===== src/rtl/itype_ctrl_fsm.sv =====
// rtl/itype_ctrl_fsm.sv - multi-cycle control sequencer for the I-type datapath
//
// Sequences fetch, decode, execute (immediate operand), optional data load and
// writeback. Illegal encodings and memory-handshake timeouts enter a sticky trap
// that only reset clears.
//
// Ports:
//   clk, rst_n            clock (rising edge), asynchronous active-low reset
//   run                   enable, sampled in IDLE and WRITEBACK
//   instr                 IR contents, stable from DECODE onward
//   imem_req / imem_ack   instruction fetch handshake (ack = data valid)
//   ir_we                 IR load strobe (FETCH & imem_ack)
//   dmem_req / dmem_ack   data load handshake
//   alu_ctrl, alu_src_imm ALU operation select, operand B = immediate
//   reg_we, wb_sel        register write enable, writeback source
//   pc_we, pc_sel_jalr    PC update strobe, PC source (JALR target vs PC+4)
//   trap, trap_cause      sticky trap flag and its cause
//   retire_cnt            retired-instruction count (wraps)

module itype_ctrl_fsm #(
    parameter int TIMEOUT = 16,
    parameter int RCNT_W  = 32
) (
    input  logic              clk,
    input  logic              rst_n,
    input  logic              run,
    input  logic [31:0]       instr,
    output logic              imem_req,
    input  logic              imem_ack,
    output logic              ir_we,
    output logic              dmem_req,
    input  logic              dmem_ack,
    output logic [3:0]        alu_ctrl,
    output logic              alu_src_imm,
    output logic              reg_we,
    output logic [1:0]        wb_sel,
    output logic              pc_we,
    output logic              pc_sel_jalr,
    output logic              trap,
    output logic [1:0]        trap_cause,
    output logic [RCNT_W-1:0] retire_cnt
);

    localparam int CW = $clog2(TIMEOUT + 1);

    localparam logic [2:0] S_IDLE      = 3'd0;
    localparam logic [2:0] S_FETCH     = 3'd1;
    localparam logic [2:0] S_DECODE    = 3'd2;
    localparam logic [2:0] S_EXECUTE   = 3'd3;
    localparam logic [2:0] S_MEMORY    = 3'd4;
    localparam logic [2:0] S_WRITEBACK = 3'd5;
    localparam logic [2:0] S_TRAP      = 3'd6;

    localparam logic [1:0] C_NONE  = 2'd0;
    localparam logic [1:0] C_OPIMM = 2'd1;
    localparam logic [1:0] C_LOAD  = 2'd2;
    localparam logic [1:0] C_JALR  = 2'd3;

    localparam logic [1:0] CAUSE_FETCH   = 2'b01;
    localparam logic [1:0] CAUSE_ILLEGAL = 2'b10;
    localparam logic [1:0] CAUSE_LOAD    = 2'b11;

    logic [2:0]    state, state_nx;
    logic [1:0]    cls, cls_nx;
    logic [1:0]    cause_nx;
    logic [CW-1:0] wait_cnt, wait_nx;
    logic [1:0]    dec_cls;
    logic          wait_last;

    logic [6:0] opcode;
    logic [2:0] funct3;
    logic [6:0] funct7;
    logic [4:0] rd;
    logic [3:0] opimm_alu;

    assign opcode = instr[6:0];
    assign rd     = instr[11:7];
    assign funct3 = instr[14:12];
    assign funct7 = instr[31:25];

    // rs1 and immediate bits feed the datapath directly; nothing to decide here
    logic unused_instr;
    assign unused_instr = ^instr[24:15];

    // instr[30] distinguishes SRAI from SRLI; only meaningful for funct3 101
    assign opimm_alu = {instr[30] & (funct3 == 3'b101), funct3};

    // Last allowed wait cycle: counter starts at 0 on the first FETCH/MEMORY cycle
    assign wait_last = (wait_cnt == CW'(TIMEOUT - 1));

    // Instruction classification; C_NONE means illegal
    always_comb begin
        dec_cls = C_NONE;
        case (opcode)
            7'b0010011: begin
                case (funct3)
                    3'b001:  dec_cls = (funct7 == 7'b0000000) ? C_OPIMM : C_NONE;
                    3'b101:  dec_cls = (funct7 == 7'b0000000 || funct7 == 7'b0100000)
                                       ? C_OPIMM : C_NONE;
                    default: dec_cls = C_OPIMM;
                endcase
            end
            7'b0000011: begin
                case (funct3)
                    3'b000, 3'b001, 3'b010, 3'b100, 3'b101: dec_cls = C_LOAD;
                    default:                                dec_cls = C_NONE;
                endcase
            end
            7'b1100111: dec_cls = (funct3 == 3'b000) ? C_JALR : C_NONE;
            default:    dec_cls = C_NONE;
        endcase
    end

    // Next-state logic. The wait counter defaults to 0 so every entry into
    // FETCH or MEMORY starts a fresh count.
    always_comb begin
        state_nx = state;
        cls_nx   = cls;
        cause_nx = trap_cause;
        wait_nx  = '0;
        case (state)
            S_IDLE: begin
                if (run) state_nx = S_FETCH;
            end
            S_FETCH: begin
                if (imem_ack) begin
                    state_nx = S_DECODE;
                end else if (wait_last) begin
                    state_nx = S_TRAP;
                    cause_nx = CAUSE_FETCH;
                end else begin
                    wait_nx = wait_cnt + CW'(1);
                end
            end
            S_DECODE: begin
                cls_nx = dec_cls;
                if (dec_cls == C_NONE) begin
                    state_nx = S_TRAP;
                    cause_nx = CAUSE_ILLEGAL;
                end else begin
                    state_nx = S_EXECUTE;
                end
            end
            S_EXECUTE: begin
                state_nx = (cls == C_LOAD) ? S_MEMORY : S_WRITEBACK;
            end
            S_MEMORY: begin
                if (dmem_ack) begin
                    state_nx = S_WRITEBACK;
                end else if (wait_last) begin
                    state_nx = S_TRAP;
                    cause_nx = CAUSE_LOAD;
                end else begin
                    wait_nx = wait_cnt + CW'(1);
                end
            end
            S_WRITEBACK: begin
                state_nx = run ? S_FETCH : S_IDLE;
            end
            S_TRAP: begin
                state_nx = S_TRAP;
            end
            default: begin
                state_nx = S_IDLE;
            end
        endcase
    end

    always_ff @(posedge clk or negedge rst_n) begin
        if (!rst_n) begin
            state      <= S_IDLE;
            cls        <= C_NONE;
            wait_cnt   <= '0;
            trap_cause <= 2'b00;
            retire_cnt <= '0;
        end else begin
            state      <= state_nx;
            cls        <= cls_nx;
            wait_cnt   <= wait_nx;
            trap_cause <= cause_nx;
            if (state == S_WRITEBACK) retire_cnt <= retire_cnt + RCNT_W'(1);
        end
    end

    // Outputs decode from state and the latched class; ir_we is the only Mealy term
    always_comb begin
        imem_req    = 1'b0;
        ir_we       = 1'b0;
        dmem_req    = 1'b0;
        alu_ctrl    = 4'b0000;
        alu_src_imm = 1'b0;
        reg_we      = 1'b0;
        wb_sel      = 2'b00;
        pc_we       = 1'b0;
        pc_sel_jalr = 1'b0;
        trap        = 1'b0;
        case (state)
            S_FETCH: begin
                imem_req = 1'b1;
                ir_we    = imem_ack;
            end
            S_EXECUTE: begin
                alu_src_imm = 1'b1;
                alu_ctrl    = (cls == C_OPIMM) ? opimm_alu : 4'b0000;
            end
            S_MEMORY: begin
                dmem_req    = 1'b1;
                alu_src_imm = 1'b1;
            end
            S_WRITEBACK: begin
                alu_src_imm = 1'b1;
                alu_ctrl    = (cls == C_OPIMM) ? opimm_alu : 4'b0000;
                pc_we       = 1'b1;
                reg_we      = (rd != 5'd0);
                pc_sel_jalr = (cls == C_JALR);
                case (cls)
                    C_LOAD:  wb_sel = 2'b01;
                    C_JALR:  wb_sel = 2'b10;
                    default: wb_sel = 2'b00;
                endcase
            end
            S_TRAP: begin
                trap = 1'b1;
            end
            default: ;
        endcase
    end

endmodule


===== config.mk =====
export PLATFORM = asap7
export DESIGN_NAME = itype_ctrl_fsm
export DESIGN_NICKNAME = d
export VERILOG_FILES = /design/src/rtl/itype_ctrl_fsm.sv
export SDC_FILE = /design/constraint.sdc
export NUM_CORES = 1
export LEC_CHECK = 0
export ABC_AREA = 1
export BUFFER_PORTS_ARGS = -buffer_cell BUFx2_ASAP7_75t_R
export CAP_MARGIN = 20
export CELL_PAD_IN_SITES_DETAIL_PLACEMENT = 1
export CELL_PAD_IN_SITES_GLOBAL_PLACEMENT = 1
export CORE_ASPECT_RATIO = 0.75
export CORE_UTILIZATION = 43
export CORNER = TC
export DETAILED_ROUTE_END_ITERATION = 8
export GPL_ROUTABILITY_DRIVEN = 0
export PLACE_DENSITY = 0.82
export SLEW_MARGIN = 20
export SYNTH_ARGS = -nofsm -noshare
export SYNTH_HDL_FRONTEND = slang
export SYNTH_SLANG_ARGS = --single-unit

===== constraint.sdc =====
# times in ps, capacitances in fF
create_clock -name clk -period 300 [get_ports clk]
set_input_delay 30 -clock clk [delete_from_list [all_inputs] [get_ports clk]]
set_output_delay 30 -clock clk [all_outputs]
set_load 2 [all_outputs]

* After elaboration in Yosys (flattened, before gate mapping)
Index checks and enable logic that the tools add are counted.
Cells by class: add/sub/neg operators 2, equality and inequality tests 24, mux-type cells 36, bitwise gates (word level) 1, reduce and logical (&&, ||, !) cells 11
Operators with widths (number):
- $add 32x1->32 const B | 1
- $pmux 3 s7 | 1
- $mux 2 | 8
- $eq 3x3->1 const B | 5
- $mux 3 | 5
- $mux 5 | 3
- $mux 1 | 12
- $ne 2x2->1 const B | 6
- $pmux 2 s3 | 2
- $pmux 5 s2 | 1
- $eq 3x2->1 const B | 3
- $mux 4 | 2
- $eq 7x2->1 const B | 1
- $eq 7x5->1 const B | 1
- $eq 7x6->1 const B | 1
- $eq 7x7->1 const B | 1
- $logic_not 7->1 | 1
- $eq 3x1->1 const B | 2
- $logic_not 3->1 | 2
- $reduce_and 6->1 | 1
- $add 5x1->5 const B | 1
- $eq 5x4->1 const B | 1
- $reduce_bool 5->1 | 1
- $reduce_or 5->1 | 1
- 10 further kinds | 11
Word-level totals: register bits 44, input bits 37, output and inout port bits 48, logic and storage cells 79

* Longest topological paths before layout
Gate-level depths: netlist of the first run.
depth after elaboration 8, gate-level depth with buffers 10, mapped depth without buffers 9

* Least setup slack after synthesis of the first run
Ideal clock, no wire load.
path kind reg2reg, start register state[1], end register retire_cnt[24], setup time 18.9 ps, arrival 251.7 ps, data required time 281.1 ps, setup slack 29.4 ps, stages on the path, launching flop included 9, path buffers 1, period minus slack after synthesis 270.6 ps, path through DFFASRHQNx1 > BUFx12f > INVx8 > NOR2x2 > NAND2x2 > NOR3x2 > NAND3x2 > NOR3x2 > XOR2x2
On the way: cells in the longest elaborated chain, start to end 1
RTL lines:
- from (decl) | line 63 | logic [2:0] state, state_nx;
- from (signal assigned) | line 177 | state <= state_nx;
- $eq 3x3->1 | line 181 | if (state == S_WRITEBACK) retire_cnt <= retire_cnt + RCNT_W'(1);
- to (signal assigned) | line 181
- to (decl) | line 41 | output logic [RCNT_W-1:0] retire_cnt
Every way passes these cells. A chain may end at the register's enable or synchronous reset.

* Worst setup path in the final report of the first run
start register state[0], end output port alu_ctrl[3]
On the way: cells in the longest elaborated chain, start to end 3, elaborated cells between the ends (all ways) 4, those cells by class eq/ne: 2; mux: 1; reduce/logical: 1
RTL lines:
- $eq 3x3->1 / $eq 3x2->1 (equally long branches) | line 197 | case (state)
- $reduce_or 2->1 (no line) *
- $mux 4 *
- to (decl) | line 33 | output logic [3:0] alu_ctrl,
Mark *: on every way between the ends. The rest lies on a longest branch, timed or not.

==> impl_metrics.json, run 1 <==
{
  "outcome": "finished with violations",
  "violations": "negative setup slack",
  "h-tree-depth": 2,
  "num-nets-final": 507,
  "area_growth_pct": 25.4,
  "drv_slew": 0,
  "rows": 32,
  "cts_tree": "built",
  "cts_buffers": 5,
  "min_path_type": "primary input to async pin",
  "via_count": 3250,
  "syn-cell-area_um2": 45.0,
  "p_per_area_nw_per_um2": 10300,
  "required_ps": 270,
  "leakagePower_uw": 0.0421,
  "coreArea_um2": 102,
  "crit_cells": 8,
  "first_global_vias": 3148,
  "dpl_cell_area_um2": 54.0,
  "p_sw_uw": 239,
  "maxSlewHeadroom_pct": 37.1,
  "dr.pass1.iters": 3,
  "r2r_cells": 9,
  "critPathTopFamily": "flip-flops",
  "pwr-share-clk_pct": 17.5,
  "m3_length_um": 457,
  "portBuffers": 74,
  "endpoint_kind": "primary output",
  "drive_above_1_share_pct": 36.1,
  "hpwlAfterDp_um": 753,
  "endpoint": "alu_ctrl[3]",
  "yosysWarningCount": 1,
  "wl_m2_um": 423,
  "critPathLaunchType": "register",
  "hold_violations": 0,
  "die_y_um": 10.9,
  "hold_ws_ps": 7.45,
  "path_class": "register to primary output",
  "crit_start": "state[0]",
  "final_area_um2": 56.4,
  "start_util_pct": 44.2,
  "clock_skew_ps": 3.84,
  "crit_slowest_cell": "DFFASRHQNx1",
  "post-route-min-period_ps": 315,
  "drt_iter0_markers": 53,
  "worst-path-max-fanout": 3,
  "ios": 85,
  "crit_top_cell": "BUFx6f",
  "tightest_slew_ps": 201,
  "grt_max_degree": 45,
  "rsz0062_at_grt": "true",
  "grt_pass1_wl_um": 1510,
  "syn_avg_cell_area_um2": 0.136,
  "r2r_start": "state[1]",
  "synth-seq-cells": 44,
  "cp_data_arrival_time_ps": 285,
  "place_ws_ps": 19.1,
  "seqPwrFrac_pct": 28.9,
  "regToRegSetupSlack_ps": -14,
  "finalSetupViolations": 15,
  "ys_types": 36,
  "crit_path_cell_trace": "BUFx6f > NOR3x2 > BUFx6f > NOR2x2 > INVx2 > AND3x2 > AND3x1 > BUFx3",
  "cts_sinks": 44,
  "clock-root-buffer": "BUFx4",
  "wl_m4_um": 68,
  "fin_crit_sh_pct": 105,
  "clk_pin_slew_ps": 24,
  "drc": 0,
  "cts.path.max_buffers": 2,
  "post_drt_wl_per_cell_um": 1.83,
  "combPwrFrac_pct": 53.6,
  "diodes": 0,
  "fmax_mhz": 3180,
  "finalSetupTns_ps": -111,
  "fin_ws_ps": -14.7,
  "die_x_um": 13.8,
  "max_stage_delay_ps": 77,
  "final_common_cell": "BUFx2",
  "drtAntennaViolNets": 0,
  "dieArea_um2": 150,
  "r2r_end": "retire_cnt[21]",
  "drv_cap": 0,
  "ir_drop_mv": 3.07,
  "p_sw_share_pct": 41.1,
  "synthCells": 331,
  "grt_remaining_overflow": 0,
  "p_total_uw": 582,
  "layout_common_cells": "BUFx2 (73), INVx1 (59), DFFASRHQNx1 (44), TIEHIx1 (44), NOR2x1 (38)",
  "clk_latency_ps": 57,
  "cp_num_buf_inv": 4,
  "seq_area_frac_synth_pct": 37.1,
  "drt_wl_total_um": 977,
  "p_int_uw": 343,
  "viasPerCell": 6.07,
  "track_usage_pct": 7.69
}
==> metrics by stage <==
step / utilization (%) / std cells
after floorplan: - / 374
after global placement: 53.1 / 515
after detailed placement: 53.1 / 515
after CTS: 55.0 / 531
after global routing: 55.4 / 535
final: 55.4 / 535
==> flip-flops by register name, summed over array words and instances (netlist names) <==
name and count:
trap_cause 2, state 3, retire_cnt 32, wait_cnt 5
cls 2
==> synth_stat cells, drive strengths merged <==
master / n / share of area (%)
NOR3: 11 / 4.5
OR4: 3 / 0.68
AOI21: 8 / 2.1
NAND3: 15 / 5.9
TIEHI: 1 / 0.097
AND4: 4 / 0.91
OAI22: 1 / 0.32
AO21: 6 / 1.2
OR2: 1 / 0.19
NOR2: 44 / 9.2
OAI21: 10 / 2.6
BUF: 8 / 2.5
INV: 65 / 6.8
OA21: 7 / 1.6
NAND2: 32 / 6.6
AND2: 12 / 2.3
DFFASRHQN: 44 / 37
OR3: 4 / 0.78
XOR2: 21 / 7.5
OA22: 2 / 0.65
AND3: 31 / 6.1
AOI22: 1 / 0.32
==> routing by layer <==
layer,track usage [%],vias to the layer above,share of wire (%)
M6,0,0,0
M7,0,-,0
M3,14.8,153,47
M2,19.0,1796,43
M1,-,1261,-
M5,1.92,0,2.8
M4,1.78,40,7.0
==> cells by family (layout without fill, tap and decap cells) <==
group / count (synthesis) / in the layout / synth area share (%)
simple gates: 157 / 157 / 37.2
buf+inv: 73 / 170 / 9.31
flops: 44 / 44 / 37.1
compound gates: 35 / 35 / 8.73
xor+xnor: 21 / 21 / 7.53
other cells: 1 / 44 / 0.0973
==> worst register-to-register path, delay by kind of cell (launching register included) <==
family	cells	stage delay (ps)
XOR/XNOR	1	38
flip-flops	1	85
buffers and inverters	3	54
AND/OR/NAND/NOR	5	122
==> cell type report <==
class	count	area, um^2
fill	769	45.4
multi-input combinational	213	24.4
sequential	44	16.7
timing repair buffer	97	7.60
inverter	65	3.09
tie	44	1.92
tap	64	1.87
clock buffer	8	0.831
==> worst min-delay path by stage <==
stage | slack [ps] | cells past startpoint | endpoint
final | 7 | 1 | wait_cnt[3]
after floorplan | 9 | 0 | cls[0]
after global placement | 57 | 1 | wait_cnt[3]
after detailed placement | 59 | 1 | trap_cause[1]
after global routing | 10 | 4 | state[0]
after CTS | 7 | 4 | state[0]
==> power by group through the flow <==
| stage | registers [uW] | clock network [uW] | logic (uW) |
|---|---|---|---|
| floorplan | 167 | 0 | 228 |
| global placement | 173 | 0 | 264 |
| detailed placement | 174 | 0 | 268 |
| CTS | 168 | 104 | 303 |
| global route | 169 | 110 | 324 |
| finish | 168 | 102 | 312 |
==> timing repair <==
item / CTS / global route
setup buffers: 8 / 4
gates resized for setup: 8 / 2
hold buffers: 0 / 0
hold endpoints to repair: 0 / 0
endpoints found under the setup margin: 4 / 12
pin swaps: 2 / 5
No activity file was read; power rests on OpenSTA's default activity.
==> inputs of run 2 (changes only) <==
Clock period 300 ps to 330 ps, I/O delays scaled along.
==> run 2 against run 1 <==
The flow now finishes without violations. Clock power decreased by 5%. Sequential power decreased by 8%. Clock skew increased by 0.26 ps. Count of clock-buffer cells in the layout decreased by 1. Non-clock buffer count decreased by 13. Highest routed layer unchanged.
==> impl_metrics.json, run 2 (synthesized netlist as in run 1, its figures left out) <==
{
  "outcome": "finished, final reports clean",
  "rsz0062_at_grt": "true",
  "ir_drop_mv": 2.64,
  "dieArea_um2": 150,
  "viasPerCell": 6.16,
  "n_fill_cell": 758,
  "drive_above_1_share_pct": 33.6,
  "clock_skew_ps": 4.10,
  "grt.busiest_layer": "M2",
  "top_register": "retire_cnt",
  "p_per_area_nw_per_um2": 9180,
  "drv_cap": 0,
  "drtAntennaViolNets": 0,
  "critPathLaunchType": "register",
  "tightest_slew_ps": 202,
  "crit_cells": 7,
  "m2_usage_pct": 18.3,
  "coreArea_um2": 102,
  "post-route-min-period_ps": 322,
  "post_drt_wl_per_cell_um": 1.77,
  "final_cells": 522,
  "r2r_cells": 10,
  "diodes": 0,
  "crit_path_cell_trace": "INVx8 > AND3x4 > NOR2x1 > INVx1 > AND3x2 > AND3x1 > BUFx3",
  "wl_m2_um": 408,
  "crit_slowest_cell": "DFFASRHQNx1",
  "drt_wl_total_um": 924,
  "maxSlewHeadroom_pct": 36.9,
  "area_growth_pct": 22.3,
  "max_stage_delay_ps": 85,
  "reg.largest.list": "retire_cnt x32, wait_cnt x5, state x3",
  "finalSetupTns_ps": 0,
  "place_ws_ps": 27.7,
  "hpwlAfterDp_um": 747,
  "m4_usage_pct": 1.94,
  "track_usage_pct": 7.51,
  "fin_ws_ps": 8.29,
  "clock-root-buffer": "BUFx4",
  "leakagePower_uw": 0.0395,
  "cts_sinks": 44,
  "h-tree-depth": 2,
  "regArea_um2": 16.7,
  "drt_iter0_markers": 78,
  "place_inst": 508,
  "via_count": 3216,
  "m3_length_um": 419,
  "die_x_um": 13.8,
  "finalSetupViolations": 0,
  "rows": 32,
  "grt_use_m3_pct": 14.1,
  "final_core_util_pct": 54.1,
  "cp_num_buf_inv": 3,
  "largest_reg_flops": 32,
  "path_class": "register to primary output",
  "cts.path.max_buffers": 2,
  "cts_buffers": 5,
  "hold_violations": 0,
  "portBuffers": 74,
  "dr.pass1.iters": 3,
  "fin_crit_sh_pct": 97.5,
  "cp_data_arrival_time_ps": 289,
  "endpoint_kind": "primary output",
  "die_y_um": 10.9,
  "min_path_type": "primary input to register",
  "required_ps": 297,
  "num-nets-final": 494,
  "wl_m4_um": 63,
  "grt_remaining_overflow": 0,
  "first_global_vias": 3147,
  "worst-path-max-fanout": 4,
  "clk_latency_ps": 58,
  "clk_pin_slew_ps": 24,
  "whs_path_depth": 4,
  "grt_max_degree": 45,
  "critPathTopFamily": "simple AND/OR/NAND/NOR gates",
  "ios": 85,
  "final_area_um2": 55.0,
  "dpl_cell_area_um2": 53.3,
  "multi_input_area_um2": 24.3,
  "cts_tree": "built",
  "final_common_cell": "BUFx2",
  "layout_common_cells": "BUFx2 (74), INVx1 (60), DFFASRHQNx1 (44), TIEHIx1 (44), NOR2x1 (39)",
  "drv_slew": 0,
  "drc": 0,
  "fmax_mhz": 3110,
  "grt_pass1_wl_um": 1480,
  "start_util_pct": 44.2
}
-- run 2: worst reg2reg max path, delay by kind of cell, from the launching register on --
kind            cells  stage delay [ps]
flops               1               69
compound gates      1               16
buf+inv             2               53
simple gates        7              157
-- run 2: metal layers --
metal / share of wire (%) / vias to the layer above
M1: - / 1234
M4: 6.8 / 40
M3: 45 / 147
M6: 0 / 0
M5: 3.6 / 0
M7: 0 / -
M2: 44 / 1795
-- run 2: area by class of cell --
type | count | share of cell area, %
repair buffers | 84 | 11.4
inverters | 65 | 5.60
well taps | 64 | 3.39
tie cells | 44 | 3.50
multi-input cells | 213 | 44.2
clock inverters | 1 | 0.133
clock buffers | 7 | 1.43
flip-flops and latches | 44 | 30.3
-- run 2: timing repair --
action	CTS	global route
hold buffers	0	0
endpoints found under the setup margin	4	1
setup buffers	6	0
resized for setup	2	2
-- run 2: metrics by stage --
stage	hold slack, ps	total power [uW]
floorplan	11.8	359
global placement	57.3	386
detailed placement	59.0	390
CTS	8.26	503
global route	8.66	523
finish	11.3	505
-- run 2: worst paths after layout --
kind / endpoint / slack (ps) / start
worst max-delay path: alu_ctrl[3] / 8 / state[1]
worst min-delay path: state[0] / 11 / run
worst max register to register: retire_cnt[25] / 20 / state[0]
worst min register to register: wait_cnt[3] / 58 / wait_cnt[3]
max in group asynchronous: retire_cnt[25] / 279 / rst_n
min in group asynchronous: wait_cnt[3] / 12 / rst_n
-- run 2: where the power goes --
| group | switching [uW] | internal (uW) |
|---|---|---|
| Clock | 52.0 | 44.4 |
| Sequential | 20.5 | 134 |
| Combinational | 139 | 114 |
==> inputs of run 3 (changes only) <==
Clock period 330 ps to 355 ps, I/O delays scaled along.
==> run 3 against run 2 <==
First-iteration DRC count fell by 17%. Highest routed layer unchanged. Largest cell class unchanged. Setup slack better by 7.0 ps. Global-route usage rose by 0.086 points.
==> impl_metrics.json, run 3 (synthesized netlist as in run 1, its figures left out) <==
{
  "outcome": "finished, final reports clean",
  "cts_hold_buffers": 0,
  "cts_tree": "built",
  "fin_crit_sh_pct": 95.7,
  "cts.path.max_buffers": 2,
  "leakagePower_uw": 0.0388,
  "h-tree-depth": 2,
  "drive_above_1_share_pct": 32.8,
  "largest_reg_flops": 32,
  "finalSetupTns_ps": 0,
  "worst-path-max-fanout": 7,
  "clk_pin_slew_ps": 23,
  "drt_wl_total_um": 927,
  "start_util_pct": 44.2,
  "p_int_uw": 265,
  "grt_max_degree": 45,
  "final_core_util_pct": 53.5,
  "drv_slew": 0,
  "dr.pass1.iters": 2,
  "reg.largest.list": "retire_cnt x32, wait_cnt x5, state x3",
  "dieArea_um2": 150,
  "endpoint_kind": "primary output",
  "p_total_uw": 454,
  "seqPwrFrac_pct": 31.3,
  "final_common_cell": "BUFx2",
  "portBuffers": 74,
  "drt_iter0_markers": 65,
  "clock-root-buffer": "BUFx4",
  "path_class": "register to primary output",
  "first_global_vias": 3120,
  "cts_buffers": 5,
  "tightest_slew_ps": 200,
  "track_usage_pct": 7.59,
  "fmax_mhz": 2940,
  "cp_data_arrival_time_ps": 304,
  "layout_common_cells": "BUFx2 (76), INVx1 (60), DFFASRHQNx1 (44), TIEHIx1 (44), NOR2x1 (39)",
  "maxSlewHeadroom_pct": 37.6,
  "p_sw_uw": 189,
  "drtAntennaViolNets": 0,
  "grt_remaining_overflow": 0,
  "num-nets-final": 490,
  "drv_cap": 0,
  "ir_drop_mv": 2.55,
  "viasPerCell": 6.19,
  "pwr-share-clk_pct": 19.0,
  "post-route-min-period_ps": 340,
  "min_path_type": "primary input to async pin",
  "ios": 85,
  "combPwrFrac_pct": 49.7,
  "diodes": 0,
  "area_growth_pct": 21.1,
  "critPathLaunchType": "register",
  "cts_sinks": 44,
  "rsz0062_at_grt": "false",
  "grt_pass1_wl_um": 1500,
  "coreArea_um2": 102,
  "rows": 32,
  "die_x_um": 13.8,
  "clk_latency_ps": 58,
  "final_area_um2": 54.4,
  "clock_skew_ps": 4.61,
  "finalSetupViolations": 0,
  "die_y_um": 10.9,
  "via_count": 3207,
  "hold_violations": 0,
  "post_drt_wl_per_cell_um": 1.79,
  "p_sw_share_pct": 41.7,
  "p_per_area_nw_per_um2": 8350,
  "n_fill_cell": 753,
  "drc": 0,
  "top_register": "retire_cnt",
  "dpl_cell_area_um2": 53.2,
  "required_ps": 320,
  "hpwlAfterDp_um": 749
}
[run 3: cell count changes in the layout (fill, tap and decap cells not counted), sizes merged]
cell / previous run / this run
INV: 66 / 65
BUF: 91 / 88
[run 3: timing repair]
action | CTS | global route
endpoints found under the setup margin | 1 | 1
setup buffers | 4 | 0
hold endpoints to repair | 0 | 0
pin swaps | 0 | 0
cloned | 0 | 0
resized for setup | 0 | 1
[run 3: path summary, 6_finish.rpt]
path                             start             end  slack [ps]  cells past startpoint
setup / recovery              state[1]     alu_ctrl[3]          15                      7
hold / removal                   rst_n     wait_cnt[4]          16                      1
min in group clk                   run        state[0]          16                      4
max in group asynchronous        rst_n  retire_cnt[25]         303                      1
setup reg to reg              state[0]  retire_cnt[24]          51                      8
hold reg to reg            wait_cnt[3]     wait_cnt[3]          58                      1
[run 3: layout make-up]
type / count / area (um^2) / area share, %
Clock buffer: 8 / 0.831 / 1.53
Inverter: 65 / 3.08 / 5.65
Multi-Input combinational cell: 213 / 24.1 / 44.2
Sequential cell: 44 / 16.7 / 30.7
Tap cell: 64 / 1.87 / 3.43
Tie cell: 44 / 1.92 / 3.54
Timing Repair Buffer: 80 / 5.98 / 11.0
[run 3: critical path, cell delays in order, from the launching register on]
cell         delay (ps)
DFFASRHQNx1          84
INVx8                18
AND3x2               37
NOR2x1               14
INVx1                17
AND3x2               31
AND3x1               24
BUFx2                22
[run 3: per-stage QoR]
step           setup slack (ps)  hold slack [ps]  cells
6_report                   15.3             15.6    518
4_1_cts                    7.18             12.8    518
3_5_place_dp               47.9             59.1    506
3_3_place_gp               50.7             57.3    506
2_1_floorplan              84.4             14.3    374
5_1_grt                    3.11             13.4    518
[run 3: layer usage]
metal / global-route usage (%) / wire length [um] / share of wire [%]
M2: 18.8 / 397 / 43
M7: 0 / 0 / 0
M6: 0 / 0 / 0
M4: 1.96 / 75 / 8.1
M3: 14.1 / 421 / 45
M5: 2.44 / 32 / 3.5
[run 3: power by group through the flow]
stage	registers, uW	clock network [uW]	logic (uW)
2_1_floorplan	141	0	192
3_3_place_gp	153	0	202
3_5_place_dp	155	0	204
4_1_cts	142	88.2	225
5_1_grt	143	92.0	236
6_report	142	86.5	226
